--- src/rtl/uart_packetizer.sv ---
// rtl/uart_packetizer.sv - frames FIFO bytes into SYNC0 SYNC1 SEQ LEN payload CHK packets for a UART
// Optional: define UART_PACKETIZER_CRC8_EN to make CHK a CRC-8 (poly 0x07) instead of an XOR checksum.
module uart_packetizer #(
    parameter int         MaxPayload    = 64,
    parameter logic [7:0] SyncByte0     = 8'hA5,
    parameter logic [7:0] SyncByte1     = 8'h5A,
    parameter int         TimeoutCycles = 50000
) (
    input  logic       CLK,
    input  logic       RST,
    input  logic [7:0] i_byte,
    input  logic       i_empty,
    output logic       o_fetch,
    input  logic       i_flush,
    input  logic       i_uart_ready,
    output logic [7:0] o_uart_byte,
    output logic       o_uart_valid,
    output logic       o_busy,
    output logic [7:0] o_seq
);

    localparam int IW = (MaxPayload > 1) ? $clog2(MaxPayload) : 1;
    localparam int TW = $clog2(TimeoutCycles + 1);
    localparam logic [7:0]    MAX_P      = 8'(MaxPayload);
    localparam logic [TW-1:0] TIMER_LAST = TW'(TimeoutCycles - 1);

    localparam logic [2:0] S_COLLECT = 3'd0;
    localparam logic [2:0] S_HDR0    = 3'd1;
    localparam logic [2:0] S_HDR1    = 3'd2;
    localparam logic [2:0] S_SEQ     = 3'd3;
    localparam logic [2:0] S_LEN     = 3'd4;
    localparam logic [2:0] S_PAY     = 3'd5;
    localparam logic [2:0] S_CHK     = 3'd6;

    logic [2:0]    r_state;
    logic [7:0]    r_count;
    logic [TW-1:0] r_timer;
    logic [7:0]    r_rd_idx;
    logic [7:0]    r_chk;
    logic          r_pending;
    logic [7:0]    r_seq;
    logic [7:0]    r_buf [0:MaxPayload-1];

    logic       w_collect;
    logic       w_fetch;
    logic       w_exit;
    logic       w_xfer;
    logic       w_pend_clr;
    logic [7:0] w_byte;

    // Running check value: CRC-8 bytewise in one step, or plain XOR.
    function automatic logic [7:0] f_chk_update(input logic [7:0] acc, input logic [7:0] data);
`ifdef UART_PACKETIZER_CRC8_EN
        logic [7:0] c;
        c = acc ^ data;
        for (int b = 0; b < 8; b++) begin
            c = c[7] ? ({c[6:0], 1'b0} ^ 8'h07) : {c[6:0], 1'b0};
        end
        return c;
`else
        return acc ^ data;
`endif
    endfunction

    assign w_collect = (r_state == S_COLLECT);
    // Fetch is held off while RST is high so no FIFO byte is consumed and lost during reset.
    assign w_fetch   = w_collect && !i_empty && (r_count < MAX_P) && !RST;
    // A fetch in the same cycle as a flush exit is still buffered and counted in LEN.
    assign w_exit    = w_collect && ((r_count == MAX_P) ||
                                     (r_pending && r_count != 8'd0) ||
                                     (!w_fetch && r_count != 8'd0 && r_timer == TIMER_LAST));
    assign w_xfer    = !w_collect && i_uart_ready;
    // A flush seen with nothing buffered (and nothing arriving) is dropped.
    assign w_pend_clr = w_exit || (w_collect && r_count == 8'd0 && !w_fetch);

    assign o_fetch      = w_fetch;
    assign o_uart_valid = !w_collect;
    assign o_busy       = !w_collect;
    assign o_uart_byte  = w_byte;
    assign o_seq        = r_seq;

    // Byte presented to the transmitter for the current packet field.
    always_comb begin
        w_byte = 8'h00;
        case (r_state)
            S_HDR0:  w_byte = SyncByte0;
            S_HDR1:  w_byte = SyncByte1;
            S_SEQ:   w_byte = r_seq;
            S_LEN:   w_byte = r_count;
            S_PAY:   w_byte = r_buf[r_rd_idx[IW-1:0]];
            S_CHK:   w_byte = r_chk;
            default: w_byte = 8'h00;
        endcase
    end

    // Payload storage; contents are don't-care after reset so it carries no reset.
    always_ff @(posedge CLK) begin
        if (w_fetch) begin
            r_buf[r_count[IW-1:0]] <= i_byte;
        end
    end

    // Collection, idle timer, flush tracking and packet emission sequencing.
    always_ff @(posedge CLK or posedge RST) begin
        if (RST) begin
            r_state   <= S_COLLECT;
            r_count   <= 8'd0;
            r_timer   <= '0;
            r_rd_idx  <= 8'd0;
            r_chk     <= 8'd0;
            r_pending <= 1'b0;
            r_seq     <= 8'd0;
        end else begin
            if (w_pend_clr) begin
                r_pending <= 1'b0;
            end else if (i_flush) begin
                r_pending <= 1'b1;
            end

            if (w_xfer && (r_state == S_SEQ || r_state == S_LEN || r_state == S_PAY)) begin
                r_chk <= f_chk_update(r_chk, w_byte);
            end

            case (r_state)
                S_COLLECT: begin
                    if (w_fetch) begin
                        r_count <= r_count + 8'd1;
                        r_timer <= '0;
                    end else if (r_count != 8'd0) begin
                        r_timer <= r_timer + TW'(1);
                    end
                    if (w_exit) begin
                        r_state <= S_HDR0;
                    end
                end
                S_HDR0: if (w_xfer) r_state <= S_HDR1;
                S_HDR1: if (w_xfer) r_state <= S_SEQ;
                S_SEQ:  if (w_xfer) r_state <= S_LEN;
                S_LEN:  if (w_xfer) r_state <= S_PAY;
                S_PAY: begin
                    if (w_xfer) begin
                        r_rd_idx <= r_rd_idx + 8'd1;
                        if (r_rd_idx == r_count - 8'd1) begin
                            r_state <= S_CHK;
                        end
                    end
                end
                S_CHK: begin
                    if (w_xfer) begin
                        r_seq    <= r_seq + 8'd1;
                        r_count  <= 8'd0;
                        r_timer  <= '0;
                        r_rd_idx <= 8'd0;
                        r_chk    <= 8'd0;
                        r_state  <= S_COLLECT;
                    end
                end
                default: r_state <= S_COLLECT;
            endcase
        end
    end

endmodule
--- config.mk ---
export PLATFORM = ihp-sg13g2
export DESIGN_NAME = uart_packetizer
export DESIGN_NICKNAME = d
export VERILOG_FILES = /design/src/rtl/uart_packetizer.sv
export SDC_FILE = /design/constraint.sdc
export NUM_CORES = 1
export LEC_CHECK = 0
export BUFFER_PORTS_ARGS = -buffer_cell sg13g2_buf_1
export CORE_MARGIN = 25
export CORE_UTILIZATION = 50
export CTS_BUF_LIST = sg13g2_buf_8
export CTS_CLUSTER_DIAMETER = 100
export DETAILED_ROUTE_END_ITERATION = 8
export PLACE_DENSITY = 0.75
export SETUP_SLACK_MARGIN = 0.4
export SLEW_MARGIN = 5
export SYNTH_ARGS = -nofsm -noshare
export SYNTH_HDL_FRONTEND = slang
export SYNTH_SLANG_ARGS = --single-unit
--- constraint.sdc ---
create_clock -name CLK -period 2.3 [get_ports CLK]
set_clock_uncertainty 0.15 [all_clocks]
set_input_delay 0.46 -clock CLK [delete_from_list [all_inputs] [get_ports CLK]]
set_output_delay 0.46 -clock CLK [all_outputs]
set_load 0.01 [all_outputs]
---- Word-level counts from Yosys, hierarchy flattened ----
Memory sizes are Yosys's and may differ from the RTL's.
Cells that the tools add are included.
operators by class
  bitwise operators ....................... 1
  add/subtract/negate cells ............... 5
  shifts and indexed selects .............. 0
  $lt $le $gt $ge ......................... 1
  $mul .................................... 0
  equality and inequality tests ........... 19
  mux-type cells .......................... 26
  reductions and logical operators ........ 31
  div/mod/pow operators ................... 0
operators with widths
  kind                                                   number
  2-to-1 mux 16 bit                                      3
  2-to-1 mux 8 bit                                       6
  one-hot mux 8 bit (6 select lines)                     1
  one-hot mux 16 bit (2 select lines)                    1
  one-hot mux 8 bit (2 select lines)                     2
  adder 8 x 1 -> 8 bit, second input constant            3
  2-to-1 mux 3 bit                                       8
  one-hot mux 3 bit (7 select lines)                     1
  adder 16 x 1 -> 16 bit, second input constant          1
  == test 16 bit, second input constant                  1
  inequality test 2 bit, second input constant           6
  logical AND 1 bit                                      11
  == test 3 bit, second input constant                   3
  AND reduction 3 bit                                    3
  == test 8 x 7 -> 1 bit, second input constant          1
  == test 8 bit                                          1
  zero test 8 bit                                        1
  < comparator 8 x 7 -> 1 bit, second input constant     1
  AND reduction 8 bit                                    1
  nonzero test 8 bit                                     1
  subtractor 8 x 1 -> 8 bit, second input constant       1
  XOR 8 bit                                              1
  == test 3 x 2 -> 1 bit, second input constant          2
  inequality test 2 x 1 -> 1 bit, second input constant  3
  8 further kinds                                        20
storage, ports and cells
  flip-flop bits (word level) ............. 52
  bits in writable memories ............... 512
  bits of input ports ..................... 13
  bits in read-only memories .............. 0
  output and inout port bits .............. 19
  word-level logic and storage cells ...... 91
  latch bits .............................. 0
  memories ................................ 1
memory list
  memory  words  width  read ports  clocked after Yosys merged registers in  write ports  RTL line  source
  r_buf   64     8      1           0                                        1            42        logic [7:0] r_buf [0:MaxPayload-1];

---- Logic depth before layout (Yosys ltp) ----
Gate-level depths: netlist (run 1).
  depth after elaboration ................. 11
  gate-level depth with buffers ........... 11
  depth with buffers taken out ............ 8

---- Worst setup path before layout (run 1) ----
Ideal clock, no wire load.
  path type ............................... register to output
  start point ............................. register r_rd_idx[2]
  end point ............................... output o_uart_byte[5]
  arrival time ............................ 1.166 ns
  data required time ...................... 1.690 ns
  setup slack ............................. 0.524 ns
  buffers on the path ..................... 3
  stages on the path, launching flop included .. 9
  cells stage by stage .................... dfrbpq_1 > buf_8 > buf_8 > buf_4 > mux2_1 > a221oi_1 > a22oi_1 > a221oi_1 > nor2_1
on the way
  cells in the longest elaborated chain, start to end .. 2
ends and longest elaborated chain
  element                             RTL line  source
  start: declaration                  38        logic [7:0] r_rd_idx;
  start signal: assignment            142       r_rd_idx <= r_rd_idx + 8'd1;
  memory (64 x 8 bit)                 --
  one-hot mux 8 bit (6 select lines)  85        case (r_state)
  end: declaration                    16        output logic [7:0] o_uart_byte,
No other way between the ends.

---- Worst setup path after layout (run 1) ----
  start point ............................. register r_rd_idx[1]
  end point ............................... register r_chk[3]
on the way
  cells in the longest elaborated chain, start to end .. 6
ends and longest elaborated chain
  element                                 RTL line  source
  memory (64 x 8 bit) (*)                 --
  one-hot mux 8 bit (6 select lines) (*)  85
  XOR 8 bit (*)                           61        return acc ^ data;
  2-to-1 mux 8 bit (*)                    120       if (w_xfer && (r_state == S_SEQ || r_state == S_LEN || r_state == S_PAY)) begin
  2-to-1 mux 8 bit                        149       if (w_xfer) begin
  2-to-1 mux 8 bit (*)                    124       case (r_state)
  end signal: assignment                  121       r_chk <= f_chk_update(r_chk, w_byte);
  end: declaration                        39        logic [7:0] r_chk;
Mark *: on every way between the ends. The rest lies on a longest branch, timed or not.
A chain may end at the register's enable or synchronous reset.

==> results.yml, run 1 <==
setup_path:
  path_class: "reg2reg"
  cp.depth: 22
  crit_fanout: 8
  arrival_ps: 2770
  crit_path_frequent_cell: "buf_1"
  crit_start: "r_rd_idx[1]"
  crit_path_end: "r_chk[3]"
  start_kind: "register"
  cp_slowest_cell: "or4_1"
  rr_endpoint: "r_chk[3]"
  worst-r2r-setup-slack_ps: -370
  cp_cell_sequence: "buf_8, buf_16, buf_16, buf_16, buf_1, mux4_1, nor2_1, or4_1, a22oi_1, buf_1, buf_1, buf_1, buf_1, buf_1, buf_2, buf_2, buf_1, buf_1, buf_1, buf_1, mux2_1, nor4_2"
  worstPathRequired_ps: 2410
  endpoint_kind: "register"
  r2r_cells: 22
  critPathTopFamily: "buffers and inverters"
  timing.critical_path.buf_inv: 16
  reg2reg_from: "r_rd_idx[1]"
  slowest_delay_ps: 290
clock_tree:
  cts-root-buf: "buf_8"
  cts_buffer_depth: 3
  cts-htree-levels: 4
  numClockSinks: 564
  cts_tree: "done"
  hold_buffers: 0
  numCtsBuffers: 88
  clk_latency_ps: 390
  path_clk_slew_ps: 30
floorplanning:
  die-width_um: 370
  start_util_pct: 50.5
  core-area_mm2: 0.101
  num_rows: 84
  num_io_pins: 32
  die_area_mm2: 0.137
  tapcell.inserted: 0
  die_h_um: 370
sta:
  hold_viol_final: 0
  period_minus_slack_ps: 2670
  final.setup.tns_ps: -2360
  rsz0062_at_grt: "yes"
  drv_fanout: 1
  fin_crit_sh_pct: 116
  worstMarginPinSlew_ps: 427
  worst_slack_ps: -368
  finalMaxSlewViolations: 0
  fmax_mhz: 375
  setup_violations: 10
  slew_headroom_pct: 83.0
power_and_ir_drop:
  intPower_mw: 21.1
  seq_power_share_pct: 51.4
  p_sw_share_pct: 23.2
  powerDensity_mw_per_mm2: 459
  p_switching_mw: 6.36
  power_frac_comb_pct: 28.1
  pwr-share-clk_pct: 20.6
  irDropWorstVdd_v: 0.0194
  total_leakage_power_nw: 2990
drt:
  top_layer: "Metal5"
  wirelength_um: 110000
  drt-pass1-iter-count: 5
  drc: 0
  avgViaCountPerCell: 6.43
  drtIter0Drc: 1391
  drt-wirelength-per-cell_um: 36.3
  metal2_length_um: 54600
  wl_metal3_um: 48900
  vias: 19400
  drtAntennaViolNets: 0
  wl_metal4_um: 5570
synthesis:
  synth_ff_type: "dfrbpq_1"
  ys_seq_area_share_pct: 54.0
  synthesis.area_mm2: 0.0512
  netlist_instances: 2185
  avgSynthCellArea_um2: 23.4
  synth_cell_types: 40
  synth_seq_cells: 564
  yosys_warnings: 1
job:
  maxCapViolations: 0
layout:
  multi_input_area_mm2: 0.0207
  regArea_mm2: 0.0276
  fin_util_pct: 59.1
  n_fill_cell: 4880
  drive_above_1_share_pct: 13.6
  nNetsFinal: 3024
  synthToLayoutAreaGrowth_pct: 17.0
  n_antenna_cell: 0
min_path:
  min_path_type: "in2reg"
  hold_path_depth: 3
  worstHoldStart: "i_flush"
global_routing:
  grt_max_degree: 17
  grt_pass1_wl_um: 161000
  antenna_found_initial: 0
  overflow: 0
  grt_use_total_pct: 10.3
  grt_pass1_vias: 20300
placement:
  dp_hpwl_um: 81800
  place.port_buffers: 31
  gp_congestion: 0.563
outcome:
  violations: "max-fanout violations, negative setup slack"
  status: "finished with violations"
[cell usage in the layout (no fill, tap or decap), types with 12 or more instances in the layout]
cell type / netlist / final
a21oi_1: 40 / 34
a221oi_1: 13 / 13
a22oi_1: 24 / 24
and2_1: 19 / 18
buf_1: 93 / 259
buf_16: 1 / 17
buf_2: 62 / 123
buf_4: 58 / 27
buf_8: 36 / 147
dfrbpq_1: 564 / 559
inv_1: 27 / 27
mux2_1: 596 / 585
mux4_1: 95 / 95
nand2_1: 94 / 84
nand2_2: 3 / 13
nand2b_1: 30 / 29
nand3_1: 23 / 23
nand4_1: 19 / 19
nor2_1: 156 / 144
nor2_2: 7 / 19
nor2b_1: 17 / 17
nor3_1: 35 / 23
nor3_2: 6 / 18
nor4_2: 3 / 12
o21ai_1: 72 / 72
or2_1: 12 / 12
tiehi: 1 / 512
xnor2_1: 15 / 15
[kinds of logic (layout without fill, tap and decap cells)]
logic type             Yosys count  after routing  synth area share, %
XOR/XNOR                        24             24                0.681
other                            1            512               0.0142
AND/OR/NAND/NOR                467            467                 7.93
buffers and inverters          284            608                 6.21
AO/OA/AOI/OAI                  154            154                 2.99
multiplexers                   691            691                 28.2
flip-flops                     564            564                 54.0
[synthesized netlist by cell type (5+ instances only)]
cell type  count  area [µm²]
inv_1         27         147
xor2_1         9         131
or2_1         12         109
a221oi_1      13         189
dfrbpq_1     564       27600
mux2_1       596       10800
buf_8         36         849
a21o_1         5        63.5
nand2_1       94         682
nor3_1        35         318
a21oi_1       40         363
or4_1          5        72.6
nor4_1        20         218
a22oi_1       24         260
buf_4         58         842
buf_1         93         675
nand3_1       23         209
nor2_1       156        1130
o21ai_1       72         653
nand4_1       19         207
nor3_2         6        98.0
nor2_2         7        76.2
inv_2          5        36.3
buf_2         62         562
xnor2_1       15         218
nor2b_1       17         154
and4_1         6        87.1
and2_1        19         172
mux4_1        95        3620
nand2b_1      30         272
[what timing repair did]
action,4_1_cts,5_1_grt
setup buffers,53,22
endpoints found under the hold margin,0,0
pin swaps,42,31
setup endpoints to repair,187,206
gates resized for setup,153,61
[worst min path at each step]
stage / to / slack (ps)
floorplan: r_timer[8] / 130
CTS: r_pending / 90
finish: r_pending / 110
global route: r_pending / 60
global placement: o_seq[7] / 140
detailed placement: o_seq[7] / 140
[power by group through the flow]
stage	Combinational (mW)	Sequential [mW]	Clock, mW
finish	7.71	14.1	5.65
global route	8.05	14.1	6.02
CTS	7.25	14.1	5.66
detailed placement	6.34	14.2	0
global placement	6.26	14.2	0
floorplan	5.00	14.1	0
[metal layers]
layer   vias up  track usage (%)
Metal5        -           0.0248
Metal4       58            0.910
Metal3      723             16.7
Metal2     9209             24.3
Metal1     9438                -
[flip-flops by register name (all words and copies together), names as in the netlist]
register,flops
r_state,3
r_buf,512
r_count,8
o_seq,8
r_timer,16
r_pending,1
r_rd_idx,8
r_chk,8
[worst min-delay path, cell delays in order]
cell and delay (ps):
buf_1 60, nor2_1 60, nor3_1 40
[through the flow]
| stage | instance area [µm²] | hold slack [ps] | total power [mW] | setup slack, ps | cells |
|---|---|---|---|---|---|
| global placement | 55600 | 137 | 20.5 | -37.9 | 2846 |
| CTS | 59400 | 86.7 | 27.0 | -246 | 2998 |
| detailed placement | 55600 | 142 | 20.6 | -80.9 | 2846 |
| floorplan | 54900 | 130 | 19.1 | 524 | 2696 |
| finish | 59900 | 114 | 27.5 | -368 | 3020 |
| global route | 59900 | 62.2 | 28.2 | -350 | 3020 |
[layout make-up]
class	count	area share [%]
clock inverters	1	0.00909
tie cells	512	6.20
inverters	34	0.351
clock buffers	98	3.86
repair buffers	475	8.87
multi-input cells	1336	34.6
flip-flops and latches	564	46.1
No activity file was read; power rests on OpenSTA's default activity.
==> inputs of run 2 (changes only) <==
clock period = 2.74 ns   (was 2.3 ns; I/O delays follow)
==> run 2 against run 1 <==
Utilization decreased by 1.5 points. Hold slack better by 34 ps. Non-clock buffer count decreased by 76. Critical path depth down 13. Clock-buffer cell count down 1. Worst setup slack better by 450 ps. The flow finishes with violations (max-fanout violations). Register-to-register slack improved by 460 ps. Flip-flop and latch count unchanged. Clock power shrank 17%. Combinational power down 25%. Sequential power is 16% lower. Via count down 1.7%.
==> results.yml, run 2 (synthesized netlist as in run 1, its figures left out) <==
sta:
  worstMarginPinSlew_ps: 479
  fin_crit_sh_pct: 96.9
  rsz0062_at_grt: "yes"
  slew_headroom_pct: 80.9
  drv_fanout: 1
  period_minus_slack_ps: 2660
  setup_violations: 0
  finalMaxSlewViolations: 0
  hold_viol_final: 0
  fmax_mhz: 376
setup_path:
  arrival_ps: 1960
  worst-r2r-setup-slack_ps: 90
  crit_fanout: 7
  cp_slowest_cell: "dfrbpq_2"
  crit_path_frequent_cell: "buf_1"
  endpoint_kind: "output pin"
  worstPathRequired_ps: 2040
  start_kind: "register"
  cp_cell_sequence: "buf_4, buf_1, nand2_2, nor2_1, nor4_2, mux2_1, a221oi_1, nor2_2, buf_1"
  critPathTopFamily: "simple AND/OR/NAND/NOR gates"
  slowest_delay_ps: 240
  timing.critical_path.buf_inv: 3
  path_class: "reg2out"
placement:
  dp.cells: 2803
  gp_congestion: 0.527
  place.port_buffers: 31
  dp_hpwl_um: 80500
floorplanning:
  die_area_mm2: 0.137
  num_rows: 84
  die-width_um: 370
  start_util_pct: 50.5
  core-area_mm2: 0.101
  num_io_pins: 32
  die_h_um: 370
  tapcell.inserted: 0
global_routing:
  grt_use_total_pct: 9.97
  grt_pass1_vias: 19700
  antenna_found_initial: 0
  grt_max_degree: 17
  grt_pass1_wl_um: 156000
  overflow: 0
clock_tree:
  cts_tree: "done"
  cts-htree-levels: 4
  path_clk_slew_ps: 40
  cts-root-buf: "buf_8"
  numClockSinks: 564
  clk_latency_ps: 370
  cts_buffer_depth: 3
  numCtsBuffers: 88
outcome:
  violations: "max-fanout violations"
  status: "finished with violations"
drt:
  drt-wirelength-per-cell_um: 36.3
  metal2_length_um: 52700
  wl_metal4_um: 5930
  drtAntennaViolNets: 0
  vias: 19100
  avgViaCountPerCell: 6.49
  drc: 0
  drt-pass1-iter-count: 5
  wl_metal3_um: 47400
  drtIter0Drc: 1251
  wirelength_um: 107000
  top_layer: "Metal5"
layout:
  nNetsFinal: 2948
  largest_reg_flops: 512
  fin_cells: 2943
  n_antenna_cell: 0
  n_fill_cell: 5009
  drive_above_1_share_pct: 10.2
  layout_common_cells: "mux2_1 (591), dfrbpq_1 (557), tiehi (512), buf_1 (273), nor2_1 (149)"
  final_common_cell: "mux2_1"
  synthToLayoutAreaGrowth_pct: 14.1
job:
  maxCapViolations: 0
power_and_ir_drop:
  irDropWorstVdd_v: 0.00864
  total_leakage_power_nw: 3040
  p_total_mw: 22.4
  powerDensity_mw_per_mm2: 383
min_path:
  min_path_type: "reg2reg"
run 2: cell count changes in the layout (fill, tap and decap cells not counted), moves of 6 or more:
cell and change:
buf_2 -56, buf_8 -28, buf_1 +14, buf_16 -8
nand2_1 +7, nand2_2 -7, mux2_1 +6, mux2_2 -6
nor3_1 +6, nor3_2 -6
run 2: area by class of cell:
class                      count  area (µm²)  area share, %
clock buffer                  97        2290           3.92
clock inverter                 1        10.9         0.0186
inverter                      34         205          0.351
multi-input combinational   1336       20600           35.3
sequential                   564       27600           47.3
tie                          512        3720           6.36
timing repair buffer         399        3920           6.72
run 2: per-stage QoR:
step                setup slack (ps)  area, µm²  setup TNS, ps  hold WS (ps)  utilization [%]
floorplan                        876      54900              0           130                -
global placement                 183      54900              0           132             54.2
detailed placement               195      54900              0           136             54.2
CTS                             48.0      57800              0           147             57.0
finish                          83.7      58400              0           148             57.6
global route                   -53.7      58400           -214           158             57.6
run 2: routing by layer:
metal   vias up  GRT usage [%]
Metal5        -         0.0571
Metal4       53          0.479
Metal3      745           16.1
Metal2     9011           24.0
Metal1     9293              -
run 2: worst reg2reg max path: stages (launching register included):
cell and delay [ps]:
dfrbpq_2 240, buf_16 120, buf_16 90, buf_4 100, mux4_1 250, mux4_1 250, inv_1 60, a221oi_1 80
buf_2 120, buf_1 70, buf_1 60, buf_1 60, buf_1 60, buf_1 60, buf_1 70, buf_1 60
buf_1 60, buf_1 60, buf_1 60, buf_1 60, buf_1 60, o21ai_1 130, mux2_1 200
run 2: repair_timing:
item	CTS	global route
pin swaps	21	23
setup buffers	29	13
resized for setup	75	66
endpoints found under the setup margin	8	9
hold buffers	0	0
run 2: worst paths after layout:
check,endpoint,cells past startpoint,startpoint
max reg2reg,r_chk[0],22,r_rd_idx[1]
min,o_seq[7],1,o_seq[7]
max,o_uart_byte[5],9,r_rd_idx[3]
min reg2reg,o_seq[7],1,o_seq[7]
max in group asynchronous,r_timer[2],5,RST
min in group asynchronous,r_count[6],2,RST
run 2: where the power goes:
group	switching, mW	total [mW]	internal (mW)
Sequential	0.232	11.9	11.6
Combinational	2.81	5.82	3.00
Clock	2.07	4.68	2.60
==> inputs of run 3 (changes only) <==
ABC_AREA = 1   (was unset)
PLACE_DENSITY = 0.76   (was 0.75)
==> run 3 against run 2 <==
The run ends with max-fanout violations, negative setup slack unresolved. Non-clock buffer count increased by 130. First-iteration DRC count increased by 59%. Hold slack got worse by 9.9 ps.
==> results.yml, run 3 <==
power_and_ir_drop:
  seq_power_share_pct: 52.4
  p_sw_share_pct: 26.7
  powerDensity_mw_per_mm2: 393
  p_total_mw: 23.6
  total_leakage_power_nw: 2950
  power_frac_comb_pct: 27.4
  pwr-share-clk_pct: 20.2
  intPower_mw: 17.3
  p_switching_mw: 6.29
  irDropWorstVdd_v: 0.0108
clock_tree:
  numCtsBuffers: 88
  cts-htree-levels: 4
  numClockSinks: 564
  clk_latency_ps: 380
  cts_tree: "done"
  path_clk_slew_ps: 30
  cts_buffer_depth: 3
  cts-root-buf: "buf_8"
sta:
  finalMaxSlewViolations: 0
  fin_crit_sh_pct: 101
  rsz0062_at_grt: "yes"
  setup_violations: 2
  worstMarginPinSlew_ps: 588
  drv_fanout: 1
  worst_slack_ps: -24.6
  period_minus_slack_ps: 2760
  hold_viol_final: 0
  slew_headroom_pct: 76.5
  fmax_mhz: 362
setup_path:
  arrival_ps: 2880
  start_kind: "register"
  crit_path_frequent_cell: "buf_1"
  cp_slowest_cell: "dfrbpq_2"
  worstPathRequired_ps: 2850
  slowest_delay_ps: 220
  r2r_cells: 30
  path_class: "reg2reg"
  reg2reg_from: "r_rd_idx[2]"
  crit_fanout: 7
  crit_start: "r_rd_idx[2]"
  endpoint_kind: "register"
layout:
  n_antenna_cell: 0
  nNetsFinal: 4216
  synthToLayoutAreaGrowth_pct: 15.1
  layout_common_cells: "nand2_1 (894), o21ai_1 (629), dfrbpq_1 (561), tiehi (512), buf_1 (356)"
  stdcell_area_mm2: 0.0599
  final_common_cell: "nand2_1"
  drive_above_1_share_pct: 9.57
  largest_reg_flops: 512
floorplanning:
  core-area_mm2: 0.102
  die-width_um: 373
  num_rows: 84
  die_area_mm2: 0.139
  num_io_pins: 32
  tapcell.inserted: 0
  start_util_pct: 50.9
  die_h_um: 373
synthesis:
  ys_seq_area_share_pct: 53.1
  synthTopCellsByCount: "nand2_1 (926), o21ai_1 (629), dfrbpq_1 (564)"
  synth_area_leaders: "dfrbpq_1 (53%), nand2_1 (13%), o21ai_1 (11%)"
  synth_top_cell_by_area: "dfrbpq_1"
  synth_top_area_share_pct: 53.1
  synth_seq_cells: 564
  synth_most_common_cell: "nand2_1"
  netlist_instances: 3398
  yosys_warnings: 1
  avgSynthCellArea_um2: 15.3
  synthesis.area_mm2: 0.0520
  synth_ff_type: "dfrbpq_1"
  synth_cell_types: 34
drt:
  drtAntennaViolNets: 0
  drt-pass1-iter-count: 5
  drtIter0Drc: 1993
  drc: 0
  avgViaCountPerCell: 5.98
  wirelength_um: 116000
  drt-wirelength-per-cell_um: 27.4
  vias: 25200
min_path:
  min_path_type: "reg2reg"
  hold_path_depth: 2
  worstHoldStart: "r_buf[13][0]"
global_routing:
  grt_pass1_vias: 24300
  overflow: 0
  use_metal4_pct: 0.588
  metal3_usage_pct: 17.8
  grt_pass1_wl_um: 173000
  grt_max_degree: 17
  antenna_found_initial: 0
  busiest_layer: "Metal2"
  metal2_usage_pct: 25.1
  grt_use_total_pct: 10.7
outcome:
  status: "finished with violations"
  violations: "max-fanout violations, negative setup slack"
placement:
  place.port_buffers: 31
  gp_congestion: 0.533
  dpl_cell_area_mm2: 0.0555
  dp_hpwl_um: 86500
job:
  maxCapViolations: 0
run 3: changes by cell type in the layout (fill, tap and decap cells not counted), moves of 20 or more:
cell | before | now
a21oi_1 | 37 | 155
buf_1 | 273 | 356
nand2_2 | 6 | 47
mux4_1 | 95 | 0
nand3_1 | 23 | 177
nor2_1 | 149 | 129
o21ai_1 | 72 | 629
buf_8 | 119 | 150
inv_1 | 27 | 159
nand2_1 | 91 | 894
nand2b_1 | 27 | 102
mux2_1 | 591 | 2
run 3: metrics by stage:
stage	setup WS [ps]	util [%]	std cells	hold slack (ps)	TNS, ps
floorplan	917	-	3909	112	0
global placement	169	54.3	4039	124	0
detailed placement	113	54.3	4039	129	0
CTS	130	58.2	4197	139	0
global route	-238	58.6	4212	147	-1210
finish	-24.6	58.6	4212	138	-35.2
run 3: area by class of cell:
cell class	count	area (µm²)
fill	5468	42400
sequential	564	27600
multi-input combinational	2332	19900
timing repair buffer	529	5340
tie	512	3720
clock buffer	98	2310
inverter	176	1030
clock inverter	1	5.44
run 3: repair_timing:
action,CTS,global route
hold buffers,0,0
pin swaps,55,31
setup buffers,59,15
resized for setup,245,45
endpoints found under the setup margin,8,11
run 3: cell families (layout without fill, tap and decap cells):
group           count (synthesis)  after routing  synth area share [%]
mux                             2              2                0.0697
simple gates                 1489           1489                  22.5
xor+xnor                       19             19                 0.530
flops                         564            564                  53.1
buf+inv                       501            804                  9.33
compound gates                822            822                  14.5
other cells                     1            512                0.0139
run 3: worst paths after layout:
check / to / slack, ps
worst min register to register: r_buf[13][0] / 140
max in group asynchronous: r_rd_idx[3] / 1450
worst max-delay path: r_chk[7] / -20
min in group asynchronous: o_seq[7] / 350
worst max register to register: r_chk[7] / -20
worst min-delay path: r_buf[13][0] / 140
run 3: power by group through the flow:
| stage | Sequential, mW | Clock (mW) | Combinational [mW] |
|---|---|---|---|
| global placement | 12.4 | 0 | 4.90 |
| finish | 12.3 | 4.75 | 6.46 |
| CTS | 12.3 | 4.75 | 6.00 |
| floorplan | 12.3 | 0 | 3.52 |
| detailed placement | 12.4 | 0 | 4.97 |
| global route | 12.4 | 5.04 | 6.98 |
run 3: worst max-delay path, delay by kind of cell, from the launching register on:
family,cells,cell delay [ps]
AND/OR/NAND/NOR,12,990
flip-flops,1,220
buffers and inverters,18,1290
run 3: layer usage:
layer / routed length (µm) / part of all wire (%)
Metal5: 225 / 0.19
Metal4: 7320 / 6.3
Metal3: 52400 / 45
Metal2: 55600 / 48
